### src/rtl/ofdm_pkg.sv
// Shared OFDM receive-chain definitions.
// - Default FFT / cyclic-prefix sizes.
// - I/Q packing helper: bit offset of a channel's I or Q component within a stream beat
//   (ch0 I at the LSB, then ch0 Q, ch1 I, ch1 Q, ...).
// - CP-removal window state type.
package ofdm_pkg;

    localparam int unsigned FFT_SIZE_DEF = 64;
    localparam int unsigned CP_LEN_DEF   = 16;

    typedef enum logic [1:0] {
        SKIP_HEAD = 2'd0,
        PASS      = 2'd1,
        SKIP_TAIL = 2'd2
    } cp_state_t;

    // LSB position of component (ch, is_q) for components of 'width' bits.
    function automatic int unsigned iq_offset(input int unsigned width, input int unsigned ch,
                                              input bit is_q);
        return (2 * ch + (is_q ? 1 : 0)) * width;
    endfunction

endpackage

### src/rtl/axis_out_reg.sv
// One-stage AXI4-Stream output register carrying data, last and user.
// Ports:
//   clk_i, rst_i     clock, synchronous active-high reset
//   load_i           capture data_i/last_i/user_i and assert valid_o
//   data_i/last_i/user_i  beat to capture
//   ready_i          downstream ready; clears valid_o when nothing new is loaded
//   valid_o/data_o/last_o/user_o  registered stream outputs
// The caller only asserts load_i when the register is empty or being drained, so the
// held beat is never overwritten while stalled.
module axis_out_reg #(
    parameter int unsigned DataWidth = 48
) (
    input  logic                 clk_i,
    input  logic                 rst_i,
    input  logic                 load_i,
    input  logic [DataWidth-1:0] data_i,
    input  logic                 last_i,
    input  logic                 user_i,
    input  logic                 ready_i,
    output logic                 valid_o,
    output logic [DataWidth-1:0] data_o,
    output logic                 last_o,
    output logic                 user_o
);

    logic                 valid_q, valid_d;
    logic [DataWidth-1:0] data_q, data_d;
    logic                 last_q, last_d;
    logic                 user_q, user_d;

    always_comb begin
        valid_d = valid_q;
        data_d  = data_q;
        last_d  = last_q;
        user_d  = user_q;
        if (load_i) begin
            valid_d = 1'b1;
            data_d  = data_i;
            last_d  = last_i;
            user_d  = user_i;
        end else if (ready_i) begin
            valid_d = 1'b0;
        end
    end

    always_ff @(posedge clk_i) begin
        if (rst_i) begin
            valid_q <= 1'b0;
            data_q  <= '0;
            last_q  <= 1'b0;
            user_q  <= 1'b0;
        end else begin
            valid_q <= valid_d;
            data_q  <= data_d;
            last_q  <= last_d;
            user_q  <= user_d;
        end
    end

    assign valid_o = valid_q;
    assign data_o  = data_q;
    assign last_o  = last_q;
    assign user_o  = user_q;

endmodule

### src/rtl/cp_remover.sv
// Cyclic-prefix remover: drops CP_LEN samples per OFDM symbol and forwards FFT_SIZE
// samples framed with tuser (window start) and tlast (window end). cp_backoff shifts the
// window that many samples into the CP; it is clamped to CP_LEN and latched per symbol.
// Ports:
//   clk, rst                         clock, synchronous active-high reset
//   s_axis_*                         CFO-corrected I/Q input stream
//   m_axis_*                         windowed output stream (bit-exact input samples)
//   cp_backoff                       CP samples kept ahead of the FFT window
//   symbol_idx                       index within the frame of the symbol being input
//   err_trunc                        one-cycle pulse after a frame ended mid-symbol
module cp_remover
    import ofdm_pkg::*;
#(
    parameter int unsigned WIDTH           = 12,
    parameter int unsigned NUM_CHANNELS    = 2,
    parameter int unsigned AXIS_DATA_WIDTH = NUM_CHANNELS * 2 * WIDTH,
    parameter int unsigned FFT_SIZE        = FFT_SIZE_DEF,
    parameter int unsigned CP_LEN          = CP_LEN_DEF,
    parameter int unsigned CNT_WIDTH       = 16
) (
    input  logic                         clk,
    input  logic                         rst,
    input  logic [AXIS_DATA_WIDTH-1:0]   s_axis_tdata,
    input  logic                         s_axis_tvalid,
    output logic                         s_axis_tready,
    input  logic                         s_axis_tlast,
    output logic [AXIS_DATA_WIDTH-1:0]   m_axis_tdata,
    output logic                         m_axis_tvalid,
    input  logic                         m_axis_tready,
    output logic                         m_axis_tlast,
    output logic                         m_axis_tuser,
    input  logic [$clog2(CP_LEN+1)-1:0]  cp_backoff,
    output logic [CNT_WIDTH-1:0]         symbol_idx,
    output logic                         err_trunc
);

    localparam int unsigned BW = $clog2(CP_LEN + 1);
    localparam int unsigned CW = $clog2(FFT_SIZE + CP_LEN);
    localparam logic [CW-1:0] FftLast = CW'(FFT_SIZE - 1);
    localparam logic [BW-1:0] CpLenBo = BW'(CP_LEN);

    cp_state_t            state_q, state_d;
    logic [CW-1:0]        cnt_q, cnt_d;
    logic [BW-1:0]        bo_q, bo_d;
    logic [CNT_WIDTH-1:0] symbol_idx_q, symbol_idx_d;
    logic                 err_q, err_d;

    logic [BW-1:0] eff_bo_in;
    logic [BW-1:0] bo_cur;
    logic [CW-1:0] head_len;
    logic          sym_first;
    logic          head_pass;
    logic          pass_beat;
    logic          accept;
    logic          sym_end;
    logic          out_valid;
    logic          out_user;
    logic          out_last;

    assign eff_bo_in = (cp_backoff > CpLenBo) ? CpLenBo : cp_backoff;
    assign sym_first = (state_q == SKIP_HEAD) && (cnt_q == '0);
    // The first beat of a symbol sees the live backoff; later head beats the latched one.
    assign bo_cur    = sym_first ? eff_bo_in : bo_q;
    assign head_len  = CW'(CP_LEN) - CW'(bo_cur);
    // Full backoff: the first beat of the symbol is already PASS beat 0.
    assign head_pass = (state_q == SKIP_HEAD) && (head_len == '0);
    assign pass_beat = (state_q == PASS) || head_pass;

    // Only beats that would be forwarded can be held back by the output register.
    assign s_axis_tready = !pass_beat || m_axis_tready || !out_valid;
    assign accept        = s_axis_tvalid && s_axis_tready;

    assign out_user = head_pass || ((state_q == PASS) && (cnt_q == '0));
    // An early input tlast on a forwarded beat closes the truncated window.
    assign out_last = ((state_q == PASS) && (cnt_q == FftLast)) || s_axis_tlast;

    always_comb begin
        state_d      = state_q;
        cnt_d        = cnt_q;
        bo_d         = bo_q;
        symbol_idx_d = symbol_idx_q;
        err_d        = 1'b0;
        sym_end      = 1'b0;
        if (accept) begin
            if (sym_first) begin
                bo_d = eff_bo_in;
            end
            unique case (state_q)
                SKIP_HEAD: begin
                    if (head_pass) begin
                        state_d = PASS;
                        cnt_d   = CW'(1);
                    end else if (cnt_q == head_len - CW'(1)) begin
                        state_d = PASS;
                        cnt_d   = '0;
                    end else begin
                        cnt_d = cnt_q + CW'(1);
                    end
                end
                PASS: begin
                    if (cnt_q == FftLast) begin
                        cnt_d = '0;
                        if (bo_q == '0) begin
                            state_d = SKIP_HEAD;
                            sym_end = 1'b1;
                        end else begin
                            state_d = SKIP_TAIL;
                        end
                    end else begin
                        cnt_d = cnt_q + CW'(1);
                    end
                end
                SKIP_TAIL: begin
                    if (cnt_q == CW'(bo_q) - CW'(1)) begin
                        state_d = SKIP_HEAD;
                        cnt_d   = '0;
                        sym_end = 1'b1;
                    end else begin
                        cnt_d = cnt_q + CW'(1);
                    end
                end
                default: begin
                    state_d = SKIP_HEAD;
                    cnt_d   = '0;
                end
            endcase
            if (s_axis_tlast) begin
                state_d      = SKIP_HEAD;
                cnt_d        = '0;
                symbol_idx_d = '0;
                err_d        = !sym_end;
            end else if (sym_end) begin
                symbol_idx_d = symbol_idx_q + CNT_WIDTH'(1);
            end
        end
    end

    always_ff @(posedge clk) begin
        if (rst) begin
            state_q      <= SKIP_HEAD;
            cnt_q        <= '0;
            bo_q         <= '0;
            symbol_idx_q <= '0;
            err_q        <= 1'b0;
        end else begin
            state_q      <= state_d;
            cnt_q        <= cnt_d;
            bo_q         <= bo_d;
            symbol_idx_q <= symbol_idx_d;
            err_q        <= err_d;
        end
    end

    axis_out_reg #(
        .DataWidth(AXIS_DATA_WIDTH)
    ) u_out_reg (
        .clk_i  (clk),
        .rst_i  (rst),
        .load_i (accept && pass_beat),
        .data_i (s_axis_tdata),
        .last_i (out_last),
        .user_i (out_user),
        .ready_i(m_axis_tready),
        .valid_o(out_valid),
        .data_o (m_axis_tdata),
        .last_o (m_axis_tlast),
        .user_o (m_axis_tuser)
    );

    assign m_axis_tvalid = out_valid;
    assign symbol_idx    = symbol_idx_q;
    assign err_trunc     = err_q;

endmodule

### config.mk
export PLATFORM = asap7
export DESIGN_NAME = cp_remover
export DESIGN_NICKNAME = d
export VERILOG_FILES = /design/src/rtl/ofdm_pkg.sv /design/src/rtl/axis_out_reg.sv /design/src/rtl/cp_remover.sv
export SDC_FILE = /design/constraint.sdc
export NUM_CORES = 1
export LEC_CHECK = 0
export BUFFER_PORTS_ARGS = -buffer_cell BUFx4_ASAP7_75t_R
export CORE_MARGIN = 1.2
export CORE_UTILIZATION = 25
export CORNER = BC
export CTS_CLUSTER_DIAMETER = 10
export DETAILED_ROUTE_END_ITERATION = 8
export PLACE_DENSITY_LB_ADDON = 0.05
export SLEW_MARGIN = 20
export SYNTH_ARGS = -nofsm -noshare
export SYNTH_HDL_FRONTEND = slang
export SYNTH_SLANG_ARGS = --single-unit
### constraint.sdc
# times in ps, capacitances in fF
create_clock -name clk -period 440 [get_ports clk]
set_clock_uncertainty 20 [all_clocks]
set_input_delay 66 -clock clk [delete_from_list [all_inputs] [get_ports clk]]
set_output_delay 66 -clock clk [all_outputs]
set_load 3 [all_outputs]
### asap7_excerpts/config.mk
# From asap7/config.mk (excerpt)
# A value set with ?= is a default, which the design's own settings replace.
export DONT_USE_CELLS          = *x1p*_ASAP7* *xp*_ASAP7*
export DONT_USE_CELLS          += SDF* ICG*
export MIN_ROUTING_LAYER       ?= M2
export MIN_CLK_ROUTING_LAYER   ?= M4
export MAX_ROUTING_LAYER       ?= M7
### asap7_excerpts/tech.lef
# From asap7/lef/asap7_tech_1x_201209.lef (excerpt)
LAYER M2
  TYPE ROUTING ;
  DIRECTION HORIZONTAL ;
  WIDTH 0.018 ;
  PITCH 0.045 0.036 ;
END M2
LAYER M3
  TYPE ROUTING ;
  DIRECTION VERTICAL ;
  PITCH 0.036 ;
  WIDTH 0.018 ;
END M3
LAYER M4
  TYPE ROUTING ;
  DIRECTION HORIZONTAL ;
  PITCH 0.048 ;
  WIDTH 0.024 ;
END M4
LAYER M5
  TYPE ROUTING ;
  DIRECTION VERTICAL ;
  PITCH 0.048 ;
  WIDTH 0.024 ;
END M5
LAYER M6
  TYPE ROUTING ;
  DIRECTION HORIZONTAL ;
  PITCH 0.064 ;
  WIDTH 0.032 ;
END M6
LAYER M7
  TYPE ROUTING ;
  DIRECTION VERTICAL ;
  PITCH 0.064 ;
  WIDTH 0.032 ;
  TYPE ROUTING ;
  DIRECTION VERTICAL ;
END M7
# From asap7/lef/asap7sc7p5t_28_R_1x_220121a.lef (excerpt)
SITE asap7sc7p5t
  CLASS CORE ;
  SIZE 0.054 BY 0.270 ;
END asap7sc7p5t
### asap7_excerpts/setRC.tcl
# From asap7/setRC.tcl (excerpt)
# Resistance in kohm and capacitance in fF, per um of wire. Final timing uses extracted values instead.
set_layer_rc -layer M2 -resistance 4.62311E-02 -capacitance 1.84542E-01
set_layer_rc -layer M3 -resistance 3.63251E-02 -capacitance 1.53955E-01
set_layer_rc -layer M4 -resistance 2.03083E-02 -capacitance 1.89434E-01
set_layer_rc -layer M5 -resistance 1.93005E-02 -capacitance 1.71593E-01
set_layer_rc -layer M6 -resistance 1.18619E-02 -capacitance 1.76146E-01
set_layer_rc -layer M7 -resistance 1.25311E-02 -capacitance 1.47030E-01
set_wire_rc -signal -resistance 3.23151E-02 -capacitance 1.73323E-01
set_wire_rc -clock -resistance 5.13971E-02 -capacitance 1.44549E-01
### asap7_excerpts/cells.lib
/* Parts of the Liberty data used for synthesis and timing (excerpt, values as in the source). It
   holds, for a selection of cell families, the type with the most total area after synthesis (run
   1). It also covers part of the worst setup path after synthesis (run 1). Some of that path's arcs
   have their delay table, with only the index points near the path's slews and loads. Of an arc's
   conditions, only those that set its delay on the path are kept. All files have the units and
   conditions of the first. Everything else is left out. */
/* asap7/lib/NLDM/asap7sc7p5t_AO_RVT_FF_nldm_211120.lib.gz */
library (asap7sc7p5t_AO_RVT_FF_nldm_211120) {
  delay_model : table_lookup;
  capacitive_load_unit (1,ff);
  leakage_power_unit : "1pW";
  time_unit : "1ps";
  voltage_unit : "1V";
  nom_temperature : 0;
  nom_voltage : 0.77;
  operating_conditions (PVT_0P77V_0C) {
    process : 1;
    temperature : 0;
    voltage : 0.77;
  }
  lu_table_template (delay_template_7x7_x1) {
    variable_1 : input_net_transition;
    variable_2 : total_output_net_capacitance;
  }
  cell (AO21x1_ASAP7_75t_R) {
    area : 0.08748;
    leakage_power () {
      value : 82.0151;
    }
    pin (Y) {
      direction : output;
      function : "(A1 * A2) + (B)";
      max_capacitance : 46.08;
    }
    pin (A1) {
      direction : input;
      capacitance : 0.620008;
      rise_capacitance : 0.620008;
      fall_capacitance : 0.611597;
    }
    pin (A2) {
      direction : input;
      capacitance : 0.634173;
      rise_capacitance : 0.634173;
      fall_capacitance : 0.634001;
    }
    pin (B) {
      direction : input;
      capacitance : 0.634463;
      rise_capacitance : 0.626818;
      fall_capacitance : 0.634463;
    }
  }
  cell (AO32x1_ASAP7_75t_R) {
    area : 0.11664;
    pin (Y) {
      direction : output;
      function : "(A1 * A2 * A3) + (B1 * B2)";
      max_capacitance : 46.08;
      timing () {
        related_pin : "A2";
        timing_sense : positive_unate;
        timing_type : combinational;
        when : "(A1 * A3 * B1 * !B2)";
        cell_fall (delay_template_7x7_x1) {
          index_1 ("10, 20, 40");
          index_2 ("0.72, 1.44, 2.88");
          values ( \
            "21.3967, 23.839, 27.9285", \
            "23.6934, 26.1286, 30.1894", \
            "27.67, 30.1385, 34.2871" \
          );
        }
      }
    }
    pin (A1) {
      direction : input;
      capacitance : 0.555933;
      rise_capacitance : 0.551033;
      fall_capacitance : 0.555933;
    }
    pin (A2) {
      direction : input;
      capacitance : 0.469737;
      rise_capacitance : 0.469737;
      fall_capacitance : 0.466388;
    }
    pin (A3) {
      direction : input;
      capacitance : 0.517448;
      rise_capacitance : 0.517448;
      fall_capacitance : 0.513832;
    }
    pin (B1) {
      direction : input;
      capacitance : 0.485909;
      rise_capacitance : 0.485159;
      fall_capacitance : 0.485909;
    }
    pin (B2) {
      direction : input;
      capacitance : 0.443089;
      rise_capacitance : 0.443089;
      fall_capacitance : 0.437955;
    }
  }
}
/* asap7/lib/NLDM/asap7sc7p5t_INVBUF_RVT_FF_nldm_220122.lib.gz */
library (asap7sc7p5t_INVBUF_RVT_FF_nldm_211120) {
  lu_table_template (delay_template_7x7_x1) {
    variable_1 : input_net_transition;
    variable_2 : total_output_net_capacitance;
  }
  cell (BUFx6f_ASAP7_75t_R) {
    area : 0.1458;
    pin (Y) {
      direction : output;
      function : "A";
      max_capacitance : 184.32;
      timing () {
        related_pin : "A";
        timing_sense : positive_unate;
        timing_type : combinational;
        cell_fall (delay_template_7x7_x1) {
          index_1 ("10, 20");
          index_2 ("5.76, 11.52, 23.04");
          values ( \
            "14.9841, 17.745, 22.5971", \
            "18.0847, 20.795, 25.6444" \
          );
        }
      }
    }
    pin (A) {
      direction : input;
      capacitance : 1.33316;
      rise_capacitance : 1.33316;
      fall_capacitance : 1.32962;
    }
  }
  cell (INVx1_ASAP7_75t_R) {
    area : 0.04374;
    leakage_power () {
      value : 32.6162;
    }
    pin (Y) {
      direction : output;
      function : "!A";
      max_capacitance : 46.08;
    }
    pin (A) {
      direction : input;
      capacitance : 0.683716;
      rise_capacitance : 0.683678;
      fall_capacitance : 0.683716;
    }
  }
}
/* asap7/lib/NLDM/asap7sc7p5t_OA_RVT_FF_nldm_211120.lib.gz */
library (asap7sc7p5t_OA_RVT_FF_nldm_211120) {
  lu_table_template (delay_template_7x7_x1) {
    variable_1 : input_net_transition;
    variable_2 : total_output_net_capacitance;
  }
  cell (OA211x2_ASAP7_75t_R) {
    area : 0.11664;
    leakage_power () {
      value : 109.87;
    }
    pin (Y) {
      direction : output;
      function : "(A1 * B * C) + (A2 * B * C)";
      max_capacitance : 92.16;
    }
    pin (A1) {
      direction : input;
      capacitance : 0.541166;
      rise_capacitance : 0.536639;
      fall_capacitance : 0.541166;
    }
    pin (A2) {
      direction : input;
      capacitance : 0.570419;
      rise_capacitance : 0.570067;
      fall_capacitance : 0.570419;
    }
    pin (B) {
      direction : input;
      capacitance : 0.437017;
      rise_capacitance : 0.437017;
      fall_capacitance : 0.430291;
    }
    pin (C) {
      direction : input;
      capacitance : 0.447261;
      rise_capacitance : 0.447261;
      fall_capacitance : 0.439142;
    }
  }
  cell (OAI21x1_ASAP7_75t_R) {
    area : 0.11664;
    pin (Y) {
      direction : output;
      function : "(!A1 * !A2) + (!B)";
      max_capacitance : 46.08;
      timing () {
        related_pin : "A1";
        timing_sense : negative_unate;
        timing_type : combinational;
        cell_rise (delay_template_7x7_x1) {
          index_1 ("10, 20");
          index_2 ("0.72, 1.44");
          values ( \
            "9.12952, 11.0154", \
            "11.6419, 13.9745" \
          );
        }
      }
    }
    pin (A1) {
      direction : input;
      capacitance : 1.23921;
      rise_capacitance : 1.23921;
      fall_capacitance : 1.22492;
    }
    pin (A2) {
      direction : input;
      capacitance : 1.07892;
      rise_capacitance : 1.07761;
      fall_capacitance : 1.07892;
    }
    pin (B) {
      direction : input;
      capacitance : 1.37889;
      rise_capacitance : 1.37827;
      fall_capacitance : 1.37889;
    }
  }
}
/* asap7/lib/NLDM/asap7sc7p5t_SIMPLE_RVT_FF_nldm_211120.lib.gz */
library (asap7sc7p5t_SIMPLE_RVT_FF_nldm_250407) {
  lu_table_template (delay_template_7x7) {
    variable_1 : input_net_transition;
    variable_2 : total_output_net_capacitance;
  }
  cell (AND3x1_ASAP7_75t_R) {
    area : 0.08748;
    pin (Y) {
      direction : output;
      function : "(A * B * C)";
      max_capacitance : 46.08;
      timing () {
        related_pin : "B";
        timing_sense : positive_unate;
        timing_type : combinational;
        cell_fall (delay_template_7x7) {
          index_1 ("20, 40");
          index_2 ("0.72, 1.44, 2.88");
          values ( \
            "15.1641, 17.1399, 20.6945", \
            "18.8253, 20.8739, 24.4796" \
          );
        }
      }
    }
    pin (A) {
      direction : input;
      capacitance : 0.653322;
      rise_capacitance : 0.652422;
      fall_capacitance : 0.653322;
    }
    pin (B) {
      direction : input;
      capacitance : 0.612447;
      rise_capacitance : 0.612447;
      fall_capacitance : 0.601276;
    }
    pin (C) {
      direction : input;
      capacitance : 0.645417;
      rise_capacitance : 0.645417;
      fall_capacitance : 0.633478;
    }
  }
  cell (NAND3x1_ASAP7_75t_R) {
    area : 0.16038;
    pin (Y) {
      direction : output;
      function : "(!A) + (!B) + (!C)";
      max_capacitance : 46.08;
      timing () {
        related_pin : "C";
        timing_sense : negative_unate;
        timing_type : combinational;
        cell_rise (delay_template_7x7) {
          index_1 ("10, 20");
          index_2 ("1.44, 2.88");
          values ( \
            "14.5585, 18.5541", \
            "17.9823, 21.9882" \
          );
        }
      }
    }
    pin (A) {
      direction : input;
      capacitance : 1.42068;
      rise_capacitance : 1.41627;
      fall_capacitance : 1.42068;
    }
    pin (B) {
      direction : input;
      capacitance : 1.38196;
      rise_capacitance : 1.38196;
      fall_capacitance : 1.33708;
    }
    pin (C) {
      direction : input;
      capacitance : 1.33341;
      rise_capacitance : 1.33341;
      fall_capacitance : 1.28371;
    }
  }
  cell (OR5x1_ASAP7_75t_R) {
    area : 0.11664;
    pin (Y) {
      direction : output;
      function : "(A) + (B) + (C) + (D) + (E)";
      max_capacitance : 46.08;
      timing () {
        related_pin : "C";
        timing_sense : positive_unate;
        timing_type : combinational;
        cell_fall (delay_template_7x7) {
          index_1 ("10, 20");
          index_2 ("0.72, 1.44, 2.88");
          values ( \
            "30.6795, 33.8577, 39.0094", \
            "32.4741, 35.6496, 40.7989" \
          );
        }
      }
    }
    pin (A) {
      direction : input;
      capacitance : 0.56734;
      rise_capacitance : 0.56734;
      fall_capacitance : 0.565436;
    }
    pin (B) {
      direction : input;
      capacitance : 0.522478;
      rise_capacitance : 0.511084;
      fall_capacitance : 0.522478;
    }
    pin (C) {
      direction : input;
      capacitance : 0.520474;
      rise_capacitance : 0.508527;
      fall_capacitance : 0.520474;
    }
    pin (D) {
      direction : input;
      capacitance : 0.52088;
      rise_capacitance : 0.508005;
      fall_capacitance : 0.52088;
    }
    pin (E) {
      direction : input;
      capacitance : 0.561649;
      rise_capacitance : 0.547954;
      fall_capacitance : 0.561649;
    }
  }
}
/* asap7/lib/NLDM/asap7sc7p5t_SEQ_RVT_FF_nldm_220123.lib */
library (asap7sc7p5t_SEQ_RVT_FF_nldm_220123) {
  lu_table_template (delay_template_7x7) {
    variable_1 : input_net_transition;
    variable_2 : total_output_net_capacitance;
  }
  cell (DFFHQNx1_ASAP7_75t_R) {
    area : 0.2916;
    leakage_power () {
      value : 150.698;
    }
    pin (QN) {
      direction : output;
      function : "IQN";
      max_capacitance : 46.08;
      timing () {
        related_pin : "CLK";
        timing_sense : non_unate;
        timing_type : rising_edge;
        cell_fall (delay_template_7x7) {
          index_1 ("5, 10, 20");
          index_2 ("1.44, 2.88, 5.76");
          values ( \
            "35.789, 41.5655, 50.4255", \
            "37.3171, 43.095, 51.954", \
            "40.0331, 45.8049, 54.6668" \
          );
        }
      }
    }
    pin (CLK) {
      direction : input;
      capacitance : 0.52201;
      rise_capacitance : 0.517449;
      fall_capacitance : 0.52201;
    }
    pin (D) {
      direction : input;
      capacitance : 0.62135;
      rise_capacitance : 0.62135;
      fall_capacitance : 0.619256;
    }
    ff (IQN,IQNN) {
      clocked_on : "CLK";
      next_state : "!D";
    }
  }
}
# Word level (Yosys, flattened, before mapping)
# Cells that the tools add are included.
# word_totals
reg_bits	82
word_cells	72
# classes
addsub	5
order_cmp	1
n_eq_ne	8
n_mux	24
n_bitwise	2
reduce_logical	23
# ops
operator	count
2-to-1 mux 7 bit	5
2-to-1 mux 16 bit	2
case mux 7 bit (3 select lines)	1
adder 16 x 1 -> 16 bit (second input constant)	1
equality test 7 bit	2
logical NOT 7 bit	2
2-to-1 mux 2 bit	6
2-to-1 mux 5 bit	2
adder 7 x 1 -> 7 bit (second input constant)	1
equality test 7 x 6 -> 1 bit (second input constant)	1
subtractor 6 x 2 -> 7 bit (second input constant)	1
logical AND 1 bit	6
2-to-1 mux 1 bit	6
case mux 2 bit (3 select lines)	1
subtractor 5 x 1 -> 6 bit (second input constant)	1
subtractor 5 x 5 -> 6 bit (first input constant)	1
> comparator 5 bit (second input constant)	1
logical NOT 5 bit	1
logical OR 1 bit	5
!= test 4 x 3 -> 1 bit (second input constant)	1
AND reduction 4 bit	1
nonzero test 2 bit	2
logical NOT 1 bit	3
!= test 3 x 2 -> 1 bit (second input constant)	1
other kinds (8)	9

# Depth between registers and ports, before layout
# Gate-level depths: netlist (run 1).
# depth
ltp_word	14
ltp_mapped	13
mapped_depth_nobuf	8

# Modules after synthesis
# A second synthesis (run 1) with hierarchy kept.
# unflattened
hier_cells	574
area_unflattened_um2	69.736
# modules_own_cells
mod	instances	cells_per_inst	area_per_inst_um2	seq_area_each_um2
cp_remover	1	303	35.838	9.040
axis_out_reg	1	271	33.898	14.872

# Worst setup path before layout (run 1)
# Ideal clock, no wire load.
# synth_timing
path_type	reg2reg
start	register cnt_q[4]
end	register symbol_idx_q[15] (netlist: symbol_idx[15])
setup_time_ps	15.2
arrival_time_ps	287.7
required_time_ps	404.8
slack_ps	117.1
stages_incl_launch_ff	13
cell_sequence	DFFHQNx1 AND3x1 BUFx3 NAND3x1 BUFx4f AOI211x1 AO32x1 BUFx6f AO221x2 OR5x1 BUFx3 OAI21x1 AND3x2
# synth_via
elab_chain_cells	12
elab_cells_between_ends	19
cone_classes	add/sub (1); eq/ne (2); mux (5); reduce/logical (11)
# synth_rtl
element	line_no	text
start: declaration	cp_remover.sv:43	logic [CW-1:0] cnt_q, cnt_d;
start signal: assignment	cp_remover.sv:147	cnt_q <= cnt_d;
logical NOT 7 bit	cp_remover.sv:61	assign sym_first = (state_q == SKIP_HEAD) && (cnt_q == '0);
logical AND 1 bit	cp_remover.sv:61	
2-to-1 mux 5 bit	cp_remover.sv:63	assign bo_cur = sym_first ? eff_bo_in : bo_q;
subtractor 5 x 5 -> 6 bit	cp_remover.sv:64	assign head_len = CW'(CP_LEN) - CW'(bo_cur);
logical NOT 7 bit	cp_remover.sv:66	assign head_pass = (state_q == SKIP_HEAD) && (head_len == '0);
logical AND 1 bit	cp_remover.sv:66	
logical OR 1 bit	cp_remover.sv:67	assign pass_beat = (state_q == PASS) || head_pass;
logical NOT 1 bit	cp_remover.sv:70	assign s_axis_tready = !pass_beat || m_axis_tready || !out_valid;
logical OR 1 bit (2 in a row)	cp_remover.sv:70	
logical AND 1 bit	cp_remover.sv:71	assign accept = s_axis_tvalid && s_axis_tready;
AND reduction 2 bit (no source line) (*)	--	
end signal: assignment	cp_remover.sv:149	symbol_idx_q <= symbol_idx_d;
end: declaration	cp_remover.sv:45	logic [CNT_WIDTH-1:0] symbol_idx_q, symbol_idx_d;
# Mark *: on every way between the ends. The rest lies on a longest branch, timed or not. The select of a mux whose other input is x is not followed.
# A chain may end at the register's enable or synchronous reset.

# Worst setup path after layout (run 1)
# layout_timing
start	register cnt_q[1]
end	output s_axis_tready
# layout_via
elab_chain_cells	10
# layout_rtl
element	line_no	text
logical NOT 7 bit	cp_remover.sv:61	
logical AND 1 bit	cp_remover.sv:61	
2-to-1 mux 5 bit	cp_remover.sv:63	
subtractor 5 x 5 -> 6 bit	cp_remover.sv:64	
logical NOT 7 bit	cp_remover.sv:66	
logical AND 1 bit	cp_remover.sv:66	
logical OR 1 bit	cp_remover.sv:67	
logical NOT 1 bit	cp_remover.sv:70	
logical OR 1 bit (2 in a row)	cp_remover.sv:70	
end: declaration	cp_remover.sv:25	output logic s_axis_tready,
# Every way passes these cells.

# Cells and area after synthesis (run 1), for the excerpt's cell types
# synth_cell_usage
lib_cell	count	total_area_um2
DFFHQNx1	82	23.911
OA211x2	54	6.299
AO21x1	62	5.424
INVx1	86	3.762
AND3x1	18	1.575
OAI21x1	10	1.166
OR5x1	7	0.816
BUFx6f	5	0.729
NAND3x1	3	0.481
AO32x1	4	0.467
types not in the excerpt (24)	149	15.192
total	480	59.822

# Worst setup path after synthesis (run 1), arc by arc
# Ideal clock, no wire load.
# synth_path_start
path_type	reg2reg
launch_clk_at_ps	0.0
# synth_path_arcs
lib_cell	pins	edge_in_out	input_slew_ps	load_cap_fF	arc_delay_ps	t_out_ps
DFFHQNx1	CLK -> QN	rise -> fall	0.0	4.64	45.4	45.4
AND3x1	B -> Y	fall -> fall	33.0	0.69	17.5	62.9
BUFx3	A -> Y	fall -> fall	6.7	8.57	19.4	82.3
NAND3x1	C -> Y	fall -> rise	17.2	1.71	17.8	100.1
BUFx4f	A -> Y	rise -> rise	21.6	6.49	19.6	119.7
AOI211x1	A2 -> Y	rise -> fall	13.2	1.07	15.4	135.1
AO32x1	A2 -> Y	fall -> fall	20.8	1.33	25.9	161.0
BUFx6f	A -> Y	fall -> fall	11.6	6.92	16.0	177.0
AO221x2	A1 -> Y	fall -> fall	9.3	3.92	30.6	207.6
OR5x1	C -> Y	fall -> fall	16.7	0.69	31.8	239.4
BUFx3	A -> Y	fall -> fall	11.3	5.86	18.6	258.0
OAI21x1	A1 -> Y	fall -> rise	13.0	0.65	9.7	267.7
AND3x2	C -> Y	rise -> rise	11.5	0.62	20.1	287.7
# synth_capture
arrival_time_ps	287.7
required_time_ps	404.8
slack_ps	117.1

==> impl_results.md, run 1 <==
- Post-Syn Area: about 60 sq um
- Outcome: complete, no violations
- Overflow after GRT: 0
- WS Path Type: flop to primary output
- Die area: 319 sq um
- Placer Congestion: 0.524
- TritonCTS clock tree: built
- Max Freq: between 2000 and 2500 MHz
- Worst rel slew slack: 67.1%
- Slew Limit Fails: 0
- Final setup viols: 0
- PD cells: 9900 mW/mm^2
- P&R area growth vs syn: 26.4%
- Clk network pwr share: 27.3%
- Largest net degree at the start of global routing: 65
- FF-to-FF setup slack: 76 ps
- Setup_tns: 0 ps
- Fillers: 1172
- Yosys warns: 1
- Routed M4 length: ~100 microns
- Unrepaired setup endpoints after global routing: false
- Syn Inst Count: 480
- Hold Crit Class: input pin to flop
- Total GRT Usage: 5.91%
- Share of layout cells above drive strength 1: 44.0%
- Clock sinks: a little over 80
- Sequential share of power: 43.5%
- CP required: approximately 350 ps
- Final worst slack: 17.5 ps
- Placed cells: 688
- # IOs: around 130
- Antenna Nets Post-Route: 0
- Max Cap Viol: 0
- First-pass DRT Iterations: 3
- Die Y: 17.9 microns
- M2 wire length: 679 microns
- DR iter-0 viols: a little under 90
- Register area share after synthesis: 40.0%
- Internal Power: 533 uW
- Routed WL: 1560 microns
- Avg WL per Cell: approximately 2.2 microns
- Clock root buffer: BUFx4
- First-pass GRT wire length: 2400 microns
- # diodes: 0
- Period minus WS final: 423 ps
- Worst-Skew Late Latency: 49 ps
- Final-report hold violation count: 0
- Vias in the first global route: around 4400
- DRC Markers: 0
- Hold Buf Count CTS: 0
- Yosys reg bits: 82
- Row cnt: 56
- CP arrival: 337 ps
- Worst-path clk slew: 19 ps
- Leak Pwr: 49.1 nW
- Core Area: 233 sq um
- Vias per cell: approximately 6.5
- Vias: 4594
- P_sw: 216 uW
- Post-synthesis net count: 538
- Switching part of the total: 28.8%
- DPL Wire Length: between 1000 and 1500 microns
- Fin crit share: 96.0%
- Worst Max-Slew Pin Slew: 105 ps
- Mapped Avg Cell Area: ~0.12 sq um
- H-Tree Level Count: 3
- Critical path fanouts, max: 38
- Die W: ~18 microns
- Worst-case vdd ir drop: 2.14 mV
- Part of the power in combinational logic: 29.2%
- Clock Path Buffers: 2
- Finished Layout Cells: 703
- Setup WS pre-CTS: around 50 ps
- Worst Setup End Kind: primary output
- Starting Density: 25.7%
- Nets: 645
- TritonCTS buffer count: 9
- Startpoint types: flop
- WL M3: 693 microns
- I/O Buffers: 126
- Distinct cell type count after synthesis: 34
## critical path, cell delays in order, from the launching register on
cell and delay, ps:
DFFHQNx1 61, AND4x2 50, AND5x2 36, NOR2x1 10, AO32x1 35, BUFx3 39, NAND2x1 21, BUFx4 23
## stage by stage
stage / utilization (%) / cell area (sq um) / power, mW / hold WS [ps]
floorplan: - / 59.8 / 0.494 / 19.1
global placement: 31.5 / 73.4 / 0.557 / 20.6
detailed placement: 31.5 / 73.4 / 0.556 / 22.1
CTS: 32.5 / 75.6 / 0.756 / 10.1
global route: 32.5 / 75.6 / 0.774 / 9.47
finish: 32.5 / 75.6 / 0.749 / 12.2
## per-layer routing
layer / up-vias / global-route usage, % / share of wire, %
M6: 0 / 0 / 0
M3: 242 / 10.7 / 44
M5: 2 / 2.52 / 5.5
M4: 85 / 1.97 / 6.4
M2: 2411 / 13.9 / 44
M7: - / 0 / 0
M1: 1854 / - / -
## power groups by stage
stage	logic, mW	clock network (mW)	registers, mW
floorplan	0.160	0	0.334
CTS	0.221	0.209	0.325
finish	0.219	0.205	0.325
global placement	0.220	0	0.337
detailed placement	0.220	0	0.337
global route	0.229	0.218	0.326
## cells by family after synthesis
| kind of cell | Yosys count | share of synthesized area [%] |
|---|---|---|
| AO/OA/AOI/OAI | 154 | 27.7 |
| AND/OR/NAND/NOR | 108 | 17.3 |
| buffers and inverters | 124 | 11.7 |
| XOR/XNOR | 12 | 3.24 |
| flip-flops | 82 | 40.0 |
## final timing paths
check / from / to / depth (start not counted)
setup / recovery: cnt_q[1] / s_axis_tready / 7
hold / removal: rst / symbol_idx[0] / 2
setup reg to reg: cnt_q[1] / symbol_idx[15] / 8
hold reg to reg: u_out_reg.user_o / u_out_reg.user_o / 1
## layout by cell type (no fill, tap or decap), types with 8 or more instances in the layout
master | netlist | routed
AND3x1 | 18 | 17
AO21x1 | 62 | 62
OAI21x1 | 10 | 10
OA211x2 | 54 | 54
DFFHQNx1 | 82 | 82
AND4x1 | 10 | 9
OR3x1 | 12 | 12
NOR2x1 | 10 | 10
AND2x2 | 20 | 20
BUFx3 | 3 | 8
BUFx4 | 0 | 135
INVx1 | 86 | 86
OA21x2 | 9 | 9
NAND2x1 | 15 | 15
## flip-flops by register name, indices dropped and copies added, names as in the netlist
name	count
state_q	2
cnt_q	7
u_out_reg.user_o	1
u_out_reg.valid_o	1
symbol_idx	16
err_trunc	1
bo_q	5
u_out_reg.last_o	1
u_out_reg.data_o	48
## cell type report
cell class	count	area [sq um]	area share [%]
inverters	86	3.76	4.97
clock buffers	13	1.69	2.24
multi-input cells	274	29.0	38.4
well taps	112	3.27	4.32
clock inverters	2	0.394	0.521
repair buffers	134	13.6	17.9
flip-flops and latches	82	23.9	31.6
## synthesized netlist by cell type
| cell | number | area share, % |
|---|---|---|
| AND2x2 | 20 | 2.9 |
| AND3x1 | 18 | 2.6 |
| AND3x2 | 2 | 0.34 |
| AND4x1 | 10 | 1.7 |
| AND5x1 | 1 | 0.19 |
| AND5x2 | 1 | 0.49 |
| AO21x1 | 62 | 9.1 |
| AO221x2 | 1 | 0.27 |
| AO31x2 | 1 | 0.39 |
| AO32x1 | 4 | 0.78 |
| AOI211x1 | 4 | 1.2 |
| AOI21x1 | 4 | 0.78 |
| BUFx2 | 28 | 3.4 |
| BUFx3 | 3 | 0.44 |
| BUFx4f | 2 | 0.39 |
| BUFx6f | 5 | 1.2 |
| DFFHQNx1 | 82 | 40 |
| INVx1 | 86 | 6.3 |
| NAND2x1 | 15 | 2.2 |
| NAND3x1 | 3 | 0.80 |
| NOR2x1 | 10 | 1.5 |
| OA211x2 | 54 | 11 |
| OA21x2 | 9 | 1.5 |
| OA222x2 | 1 | 0.29 |
| OA22x2 | 3 | 0.73 |
| OA33x2 | 1 | 0.24 |
| OAI21x1 | 10 | 1.9 |
| OR2x2 | 4 | 0.58 |
| OR3x1 | 12 | 1.8 |
| OR4x1 | 5 | 0.85 |
| OR5x1 | 7 | 1.4 |
| XNOR2x1 | 1 | 0.29 |
| XNOR2x2 | 7 | 1.9 |
| XOR2x2 | 4 | 1.1 |
## repair_timing
action / 4_1_cts / 5_1_grt
setup buffers: 0 / 0
resized for setup: 1 / 2
gates cloned: 0 / 0
setup endpoints to repair: 1 / 1
Note: power is estimated with default switching activity, not from simulation.
==> run 2, diff against run 1 <==
--- a/config.mk
+++ b/config.mk
@@ -6,8 +6,10 @@
 export NUM_CORES = 1
 export LEC_CHECK = 0
 export BUFFER_PORTS_ARGS = -buffer_cell BUFx4_ASAP7_75t_R
+export CELL_PAD_IN_SITES_DETAIL_PLACEMENT = 2
+export CELL_PAD_IN_SITES_GLOBAL_PLACEMENT = 2
 export CORE_MARGIN = 1.2
-export CORE_UTILIZATION = 25
+export CORE_UTILIZATION = 33
 export CORNER = BC
 export CTS_CLUSTER_DIAMETER = 10
 export DETAILED_ROUTE_END_ITERATION = 8
==> impl_results.md, run 2 (synthesis results as in run 1) <==
- Period minus WS final: 408 ps (was 423 ps)
- DRC Markers: 0 (unchanged)
- # IOs: 127 (unchanged)
- Placer Congestion: 0.548 (was 0.524)
- Max incr delay on CP: 56 ps (was 61 ps)
- Cell Chain, Critical Path: AND4x1 -> NAND3x1 -> AOI211x1 -> AO32x1 -> BUFx3 -> NAND2x1 -> BUFx4 (was AND4x2 -> AND5x2 -> NOR2x1 -> AO32x1 -> BUFx3 -> NAND2x1 -> BUFx4)
- Hold Buf Count CTS: 0 (unchanged)
- DPL Wire Length: 1150 microns (was 1130 microns)
- Clock root buffer: BUFx4 (unchanged)
- Commonest cells after routing, fill and taps aside: 135 x BUFx4, 86 x INVx1, 82 x DFFHQNx1 (unchanged)
- Worst Max-Slew Pin Slew: 109 ps (was 105 ps)
- Outcome: complete, no violations (unchanged)
- DR iter-0 viols: 100 (was 89)
- Worst-Skew Late Latency: 49 ps (about the same)
- Hold Crit Class: input pin to flop (unchanged)
- Share of layout cells above drive strength 1: 43.6% (was 44.0%)
- Worst-case vdd ir drop: 1.96 mV (was 2.14 mV)
- Worst Setup End Kind: primary output (unchanged)
- Clk network pwr share: 29.6% (was 27.3%)
- Vias in the first global route: 4684 (was 4373)
- Die W: 15.9 microns (was 17.9 microns)
- Vias per cell: 6.79 (was 6.53)
- Final setup viols: 0 (unchanged)
- Area post-placement: 73.0 sq um (was 73.4 sq um)
- Clock Path Buffers: 2 (unchanged)
- Largest register FFs: 48 (unchanged)
- WS Path Type: flop to primary output (unchanged)
- Unrepaired setup endpoints after global routing: false (unchanged)
- Max Freq: 2450 MHz (was 2370 MHz)
- Final-report hold violation count: 0 (unchanged)
- Buffers and inverters on the worst path: 2 (unchanged)
- Switching part of the total: 28.9% (was 28.8%)
- Startpoint types: flop (unchanged)
- Critical path fanouts, max: 17 (was 38)
- Internal Power: 549 uW (was 533 uW)
- TritonCTS clock tree: built (unchanged)
- Most common cell after layout, fill and taps aside: BUFx4 (unchanged)
- Overflow after GRT: 0 (unchanged)
- Core Area: 177 sq um (was 233 sq um)
- Fin crit share: 92.8% (was 96.0%)
- Worst rel slew slack: 66.0% (was 67.1%)
- CP required: 354 ps (about the same)
- Max Cap Viol: 0 (unchanged)
- Die Y: 15.9 microns (was 17.9 microns)
- Setup Buffers After CTS: 0 (unchanged)
- Nets: 645 (unchanged)
- Largest net degree at the start of global routing: 51 (was 65)
- Fillers: 1131 (was 1172)
- Setup_tns: 0 ps (unchanged)
- Worst hold slack: 11.0 ps (was 12.2 ps)
- Antenna Nets Post-Route: 0 (unchanged)
- TritonCTS buffer count: 9 (unchanged)
- Highest-delay cell along the critical path: DFFHQNx1 (unchanged)
- Row cnt: 49 (was 56)
- Total GRT Usage: 7.73% (was 5.91%)
- Sequential share of power: 42.1% (was 43.5%)
- First-pass GRT wire length: 2440 microns (was 2400 microns)
- Worst-path clk slew: 21 ps (was 19 ps)
- Cell family with most CP delay: simple AND/OR/NAND/NOR gates (unchanged)
- Finished Cell Area: 75.4 sq um (was 75.6 sq um)
- Part of the power in combinational logic: 28.3% (was 29.2%)
- Die area: 252 sq um (was 319 sq um)
- Routed WL: 1590 microns (was 1560 microns)
- Leak Pwr: 49.3 nW (was 49.1 nW)
- Starting Density: 33.8% (was 25.7%)
- H-Tree Level Count: 3 (unchanged)
- Vias: 4686 (was 4594)
- P_sw: 223 uW (was 216 uW)
- P&R area growth vs syn: 26.0% (was 26.4%)
- Clock sinks: 82 (unchanged)
- PD cells: 10200 mW/mm^2 (was 9900 mW/mm^2)
- Post_cts resized: 0 (was 1)
- Avg WL per Cell: 2.30 microns (was 2.22 microns)
- I/O Buffers: 126 (unchanged)
- CP arrival: 322 ps (was 337 ps)
- First-pass DRT Iterations: 3 (unchanged)
- Slew Limit Fails: 0 (unchanged)
- # diodes: 0 (unchanged)
## run 2: power groups by stage
stage | clock network [mW] | registers [mW] | logic, mW
detailed placement | 0 | 0.336 | 0.220
finish | 0.229 | 0.325 | 0.218
floorplan | 0 | 0.334 | 0.160
CTS | 0.232 | 0.325 | 0.221
global placement | 0 | 0.336 | 0.219
global route | 0.241 | 0.326 | 0.229
## run 2: stage by stage
step                      power [mW]  util (%)  std cells  setup slack [ps]
after detailed placement       0.556      41.2        674              52.0
after global routing           0.796      42.5        690              15.4
after CTS                      0.779      42.5        690              33.1
after global placement         0.555      41.2        674              62.4
after floorplan                0.494         -        480               117
final                          0.772      42.5        690              31.6
## run 2: final timing paths
check                        start                to  slack, ps  cells past startpoint
hold reg to reg   u_out_reg.user_o  u_out_reg.user_o         21                      1
setup reg to reg          cnt_q[3]        state_q[1]         55                      9
setup / recovery          cnt_q[3]     s_axis_tready         32                      7
hold / removal                 rst     symbol_idx[0]         11                      2
## run 2: layout make-up
cell class | instances | area, sq um | share of cell area (%)
clock buffers | 13 | 1.90 | 2.51
flip-flops and latches | 82 | 23.9 | 31.7
well taps | 98 | 2.86 | 3.79
clock inverters | 3 | 0.496 | 0.658
multi-input cells | 274 | 28.9 | 38.3
inverters | 86 | 3.76 | 4.99
repair buffers | 134 | 13.6 | 18.0
## run 2: routing by layer
layer  vias to the layer above  global-route usage [%]  wire length (microns)
M6                           0                       0                      0
M4                          75                    3.33                    143
M1                        1855                       -                      -
M7                           -                       0                      0
M3                         222                    14.7                    718
M5                           0                    3.17                     93
M2                        2534                    16.7                    633
==> run 3, diff against run 2 <==
--- a/config.mk
+++ b/config.mk
@@ -9,11 +9,13 @@
 export CELL_PAD_IN_SITES_DETAIL_PLACEMENT = 2
 export CELL_PAD_IN_SITES_GLOBAL_PLACEMENT = 2
 export CORE_MARGIN = 1.2
-export CORE_UTILIZATION = 33
+export CORE_UTILIZATION = 34
 export CORNER = BC
+export CTS_BUF_LIST = BUFx2_ASAP7_75t_R BUFx4_ASAP7_75t_R BUFx8_ASAP7_75t_R
 export CTS_CLUSTER_DIAMETER = 10
 export DETAILED_ROUTE_END_ITERATION = 8
 export PLACE_DENSITY_LB_ADDON = 0.05
+export SKIP_LAST_GASP = 1
 export SLEW_MARGIN = 20
 export SYNTH_ARGS = -nofsm -noshare
 export SYNTH_HDL_FRONTEND = slang
==> impl_results.md, run 3 (synthesis results as in run 1) <==
- Buffers and inverters on the worst path: 0 (was 2)
- Max incr delay on CP: 53 ps (was 56 ps)
- Fillers: 1076 (was 1131)
- First-pass GRT wire length: 2420 microns (was 2440 microns)
- Core Area: 171 sq um (was 177 sq um)
- Max Cap Viol: 0 (unchanged)
- TritonCTS clock tree: built (unchanged)
- Fin crit share: 89.9% (was 92.8%)
- Avg WL per Cell: 2.27 microns (was 2.30 microns)
- Routed WL: 1560 microns (was 1590 microns)
- Vias per cell: 6.76 (was 6.79)
- # IOs: 127 (unchanged)
- Outcome: complete, no violations (unchanged)
- Commonest cells after routing, fill and taps aside: 135 x BUFx4, 86 x INVx1, 82 x DFFHQNx1 (unchanged)
- Worst-case vdd ir drop: 2.21 mV (was 1.96 mV)
- Worst-Skew Late Latency: 49 ps (about the same)
- P_sw: 220 uW (was 223 uW)
- Hold Crit Class: input pin to flop (unchanged)
- I/O Buffers: 126 (unchanged)
- Worst-path clk slew: 21 ps (about the same)
- Clock Path Buffers: 2 (unchanged)
- Part of the power in combinational logic: 30.6% (was 28.3%)
- Final setup viols: 0 (unchanged)
- CP required: 468 ps (was 354 ps)
- Worst Max-Slew Pin Slew: 177 ps (was 109 ps)
- Die W: 15.7 microns (was 15.9 microns)
- DR iter-0 viols: 120 (was 100)
- Leak Pwr: 48.8 nW (was 49.3 nW)
- Total GRT Usage: 7.77% (was 7.73%)
- Row cnt: 48 (was 49)
- Clk network pwr share: 23.7% (was 29.6%)
- Most common cell after layout, fill and taps aside: BUFx4 (unchanged)
- Largest net degree at the start of global routing: 50 (was 51)
- Die Y: 15.7 microns (was 15.9 microns)
- Post_cts resized: 0 (unchanged)
- Max Freq: 2530 MHz (was 2450 MHz)
- Starting Density: 35.0% (was 33.8%)
- PD cells: 9530 mW/mm^2 (was 10200 mW/mm^2)
- Overflow after GRT: 0 (unchanged)
- Sequential cell area: 23.9 sq um (unchanged)
- M2 wire length: 642 microns (was 633 microns)
- Cell Chain, Critical Path: AND3x1 -> NAND3x1 -> AOI211x1 -> AO32x1 -> AOI21x1 -> AND2x2 -> NOR2x1 -> OA211x2 (was AND4x1 -> NAND3x1 -> AOI211x1 -> AO32x1 -> BUFx3 -> NAND2x1 -> BUFx4)
- Die area: 245 sq um (was 252 sq um)
- CP arrival: 423 ps (was 322 ps)
- Share of layout cells above drive strength 1: 43.7% (was 43.6%)
- DRC Markers: 0 (unchanged)
- Vias: 4655 (was 4686)
- Antenna Nets Post-Route: 0 (unchanged)
- P&R area growth vs syn: 25.0% (was 26.0%)
- Power Total: 712 uW (was 772 uW)
- Setup Buffers After CTS: 0 (unchanged)
- Period minus WS final: 395 ps (was 408 ps)
- WL M3: 692 microns (was 718 microns)
- Unrepaired setup endpoints after global routing: false (unchanged)
- First-pass DRT Iterations: 4 (was 3)
- Largest register FFs: 48 (unchanged)
- Setup_tns: 0 ps (unchanged)
- Cell family with most CP delay: compound AO/OA/AOI/OAI gates (was simple AND/OR/NAND/NOR gates)
- Worst Setup End Kind: flop (was primary output)
- Clock root buffer: BUFx4 (unchanged)
- Nets: 646 (was 645)
- Critical path fanouts, max: 16 (was 17)
- DPL Wire Length: 1150 microns (about the same)
- Clock sinks: 82 (unchanged)
- Startpoint types: flop (unchanged)
- Multi-input logic area: 28.9 sq um (unchanged)
- Final-report hold violation count: 0 (unchanged)
- Placer Congestion: 0.538 (was 0.548)
- Hold Buf Count CTS: 0 (unchanged)
- Worst rel slew slack: 44.7% (was 66.0%)
- Routed M4 length: 129 microns (was 143 microns)
- Sequential share of power: 45.6% (was 42.1%)
- Internal Power: 492 uW (was 549 uW)
- Highest-delay cell along the critical path: DFFHQNx1 (unchanged)
- # diodes: 0 (unchanged)
- Slew Limit Fails: 0 (unchanged)
- Switching part of the total: 30.9% (was 28.9%)
- TritonCTS buffer count: 9 (unchanged)
- Vias in the first global route: 4625 (was 4684)
- WS Path Type: flop to flop (was flop to primary output)
- H-Tree Level Count: 3 (unchanged)
-- run 3: routing by layer --
metal / GRT usage, % / vias up / share of wire [%]
M2: 16.7 / 2508 / 41
M7: 0 / - / 0
M6: 0 / 0 / 0
M3: 14.6 / 211 / 44
M1: - / 1857 / -
M5: 3.59 / 0 / 6.3
M4: 3.18 / 79 / 8.2
-- run 3: area by class of cell --
type	count	area share (%)
clock buffers	10	1.33
clock inverters	6	0.936
inverters	86	5.03
multi-input cells	274	38.6
flip-flops and latches	82	32.0
well taps	96	3.74
repair buffers	135	18.3
-- run 3: worst paths after layout --
| path | from | end | depth (start not counted) | slack, ps |
|---|---|---|---|---|
| setup / recovery | cnt_q[4] | symbol_idx[7] | 8 | 45 |
| hold / removal | rst | symbol_idx[0] | 2 | 11 |
| setup reg to reg | cnt_q[4] | symbol_idx[7] | 8 | 45 |
| hold reg to reg | u_out_reg.user_o | u_out_reg.user_o | 1 | 22 |
-- run 3: metrics by stage --
| stage | instances | setup WS [ps] | util, % | hold slack (ps) | cell area [sq um] |
|---|---|---|---|---|---|
| floorplan | 480 | 117 | - | 19.1 | 59.8 |
| global placement | 673 | 47.9 | 42.8 | 20.8 | 73.1 |
| detailed placement | 673 | 40.3 | 42.8 | 21.0 | 73.1 |
| CTS | 689 | 44.4 | 43.8 | 9.07 | 74.8 |
| global route | 689 | 27.6 | 43.8 | 8.11 | 74.8 |
| finish | 689 | 44.6 | 43.8 | 11.1 | 74.8 |
-- run 3: power groups by stage --
stage | Sequential [mW] | Clock, mW | Combinational, mW
after CTS | 0.325 | 0.173 | 0.221
final | 0.325 | 0.169 | 0.218
after global routing | 0.326 | 0.182 | 0.228
after floorplan | 0.334 | 0 | 0.160
after global placement | 0.336 | 0 | 0.219
after detailed placement | 0.337 | 0 | 0.220
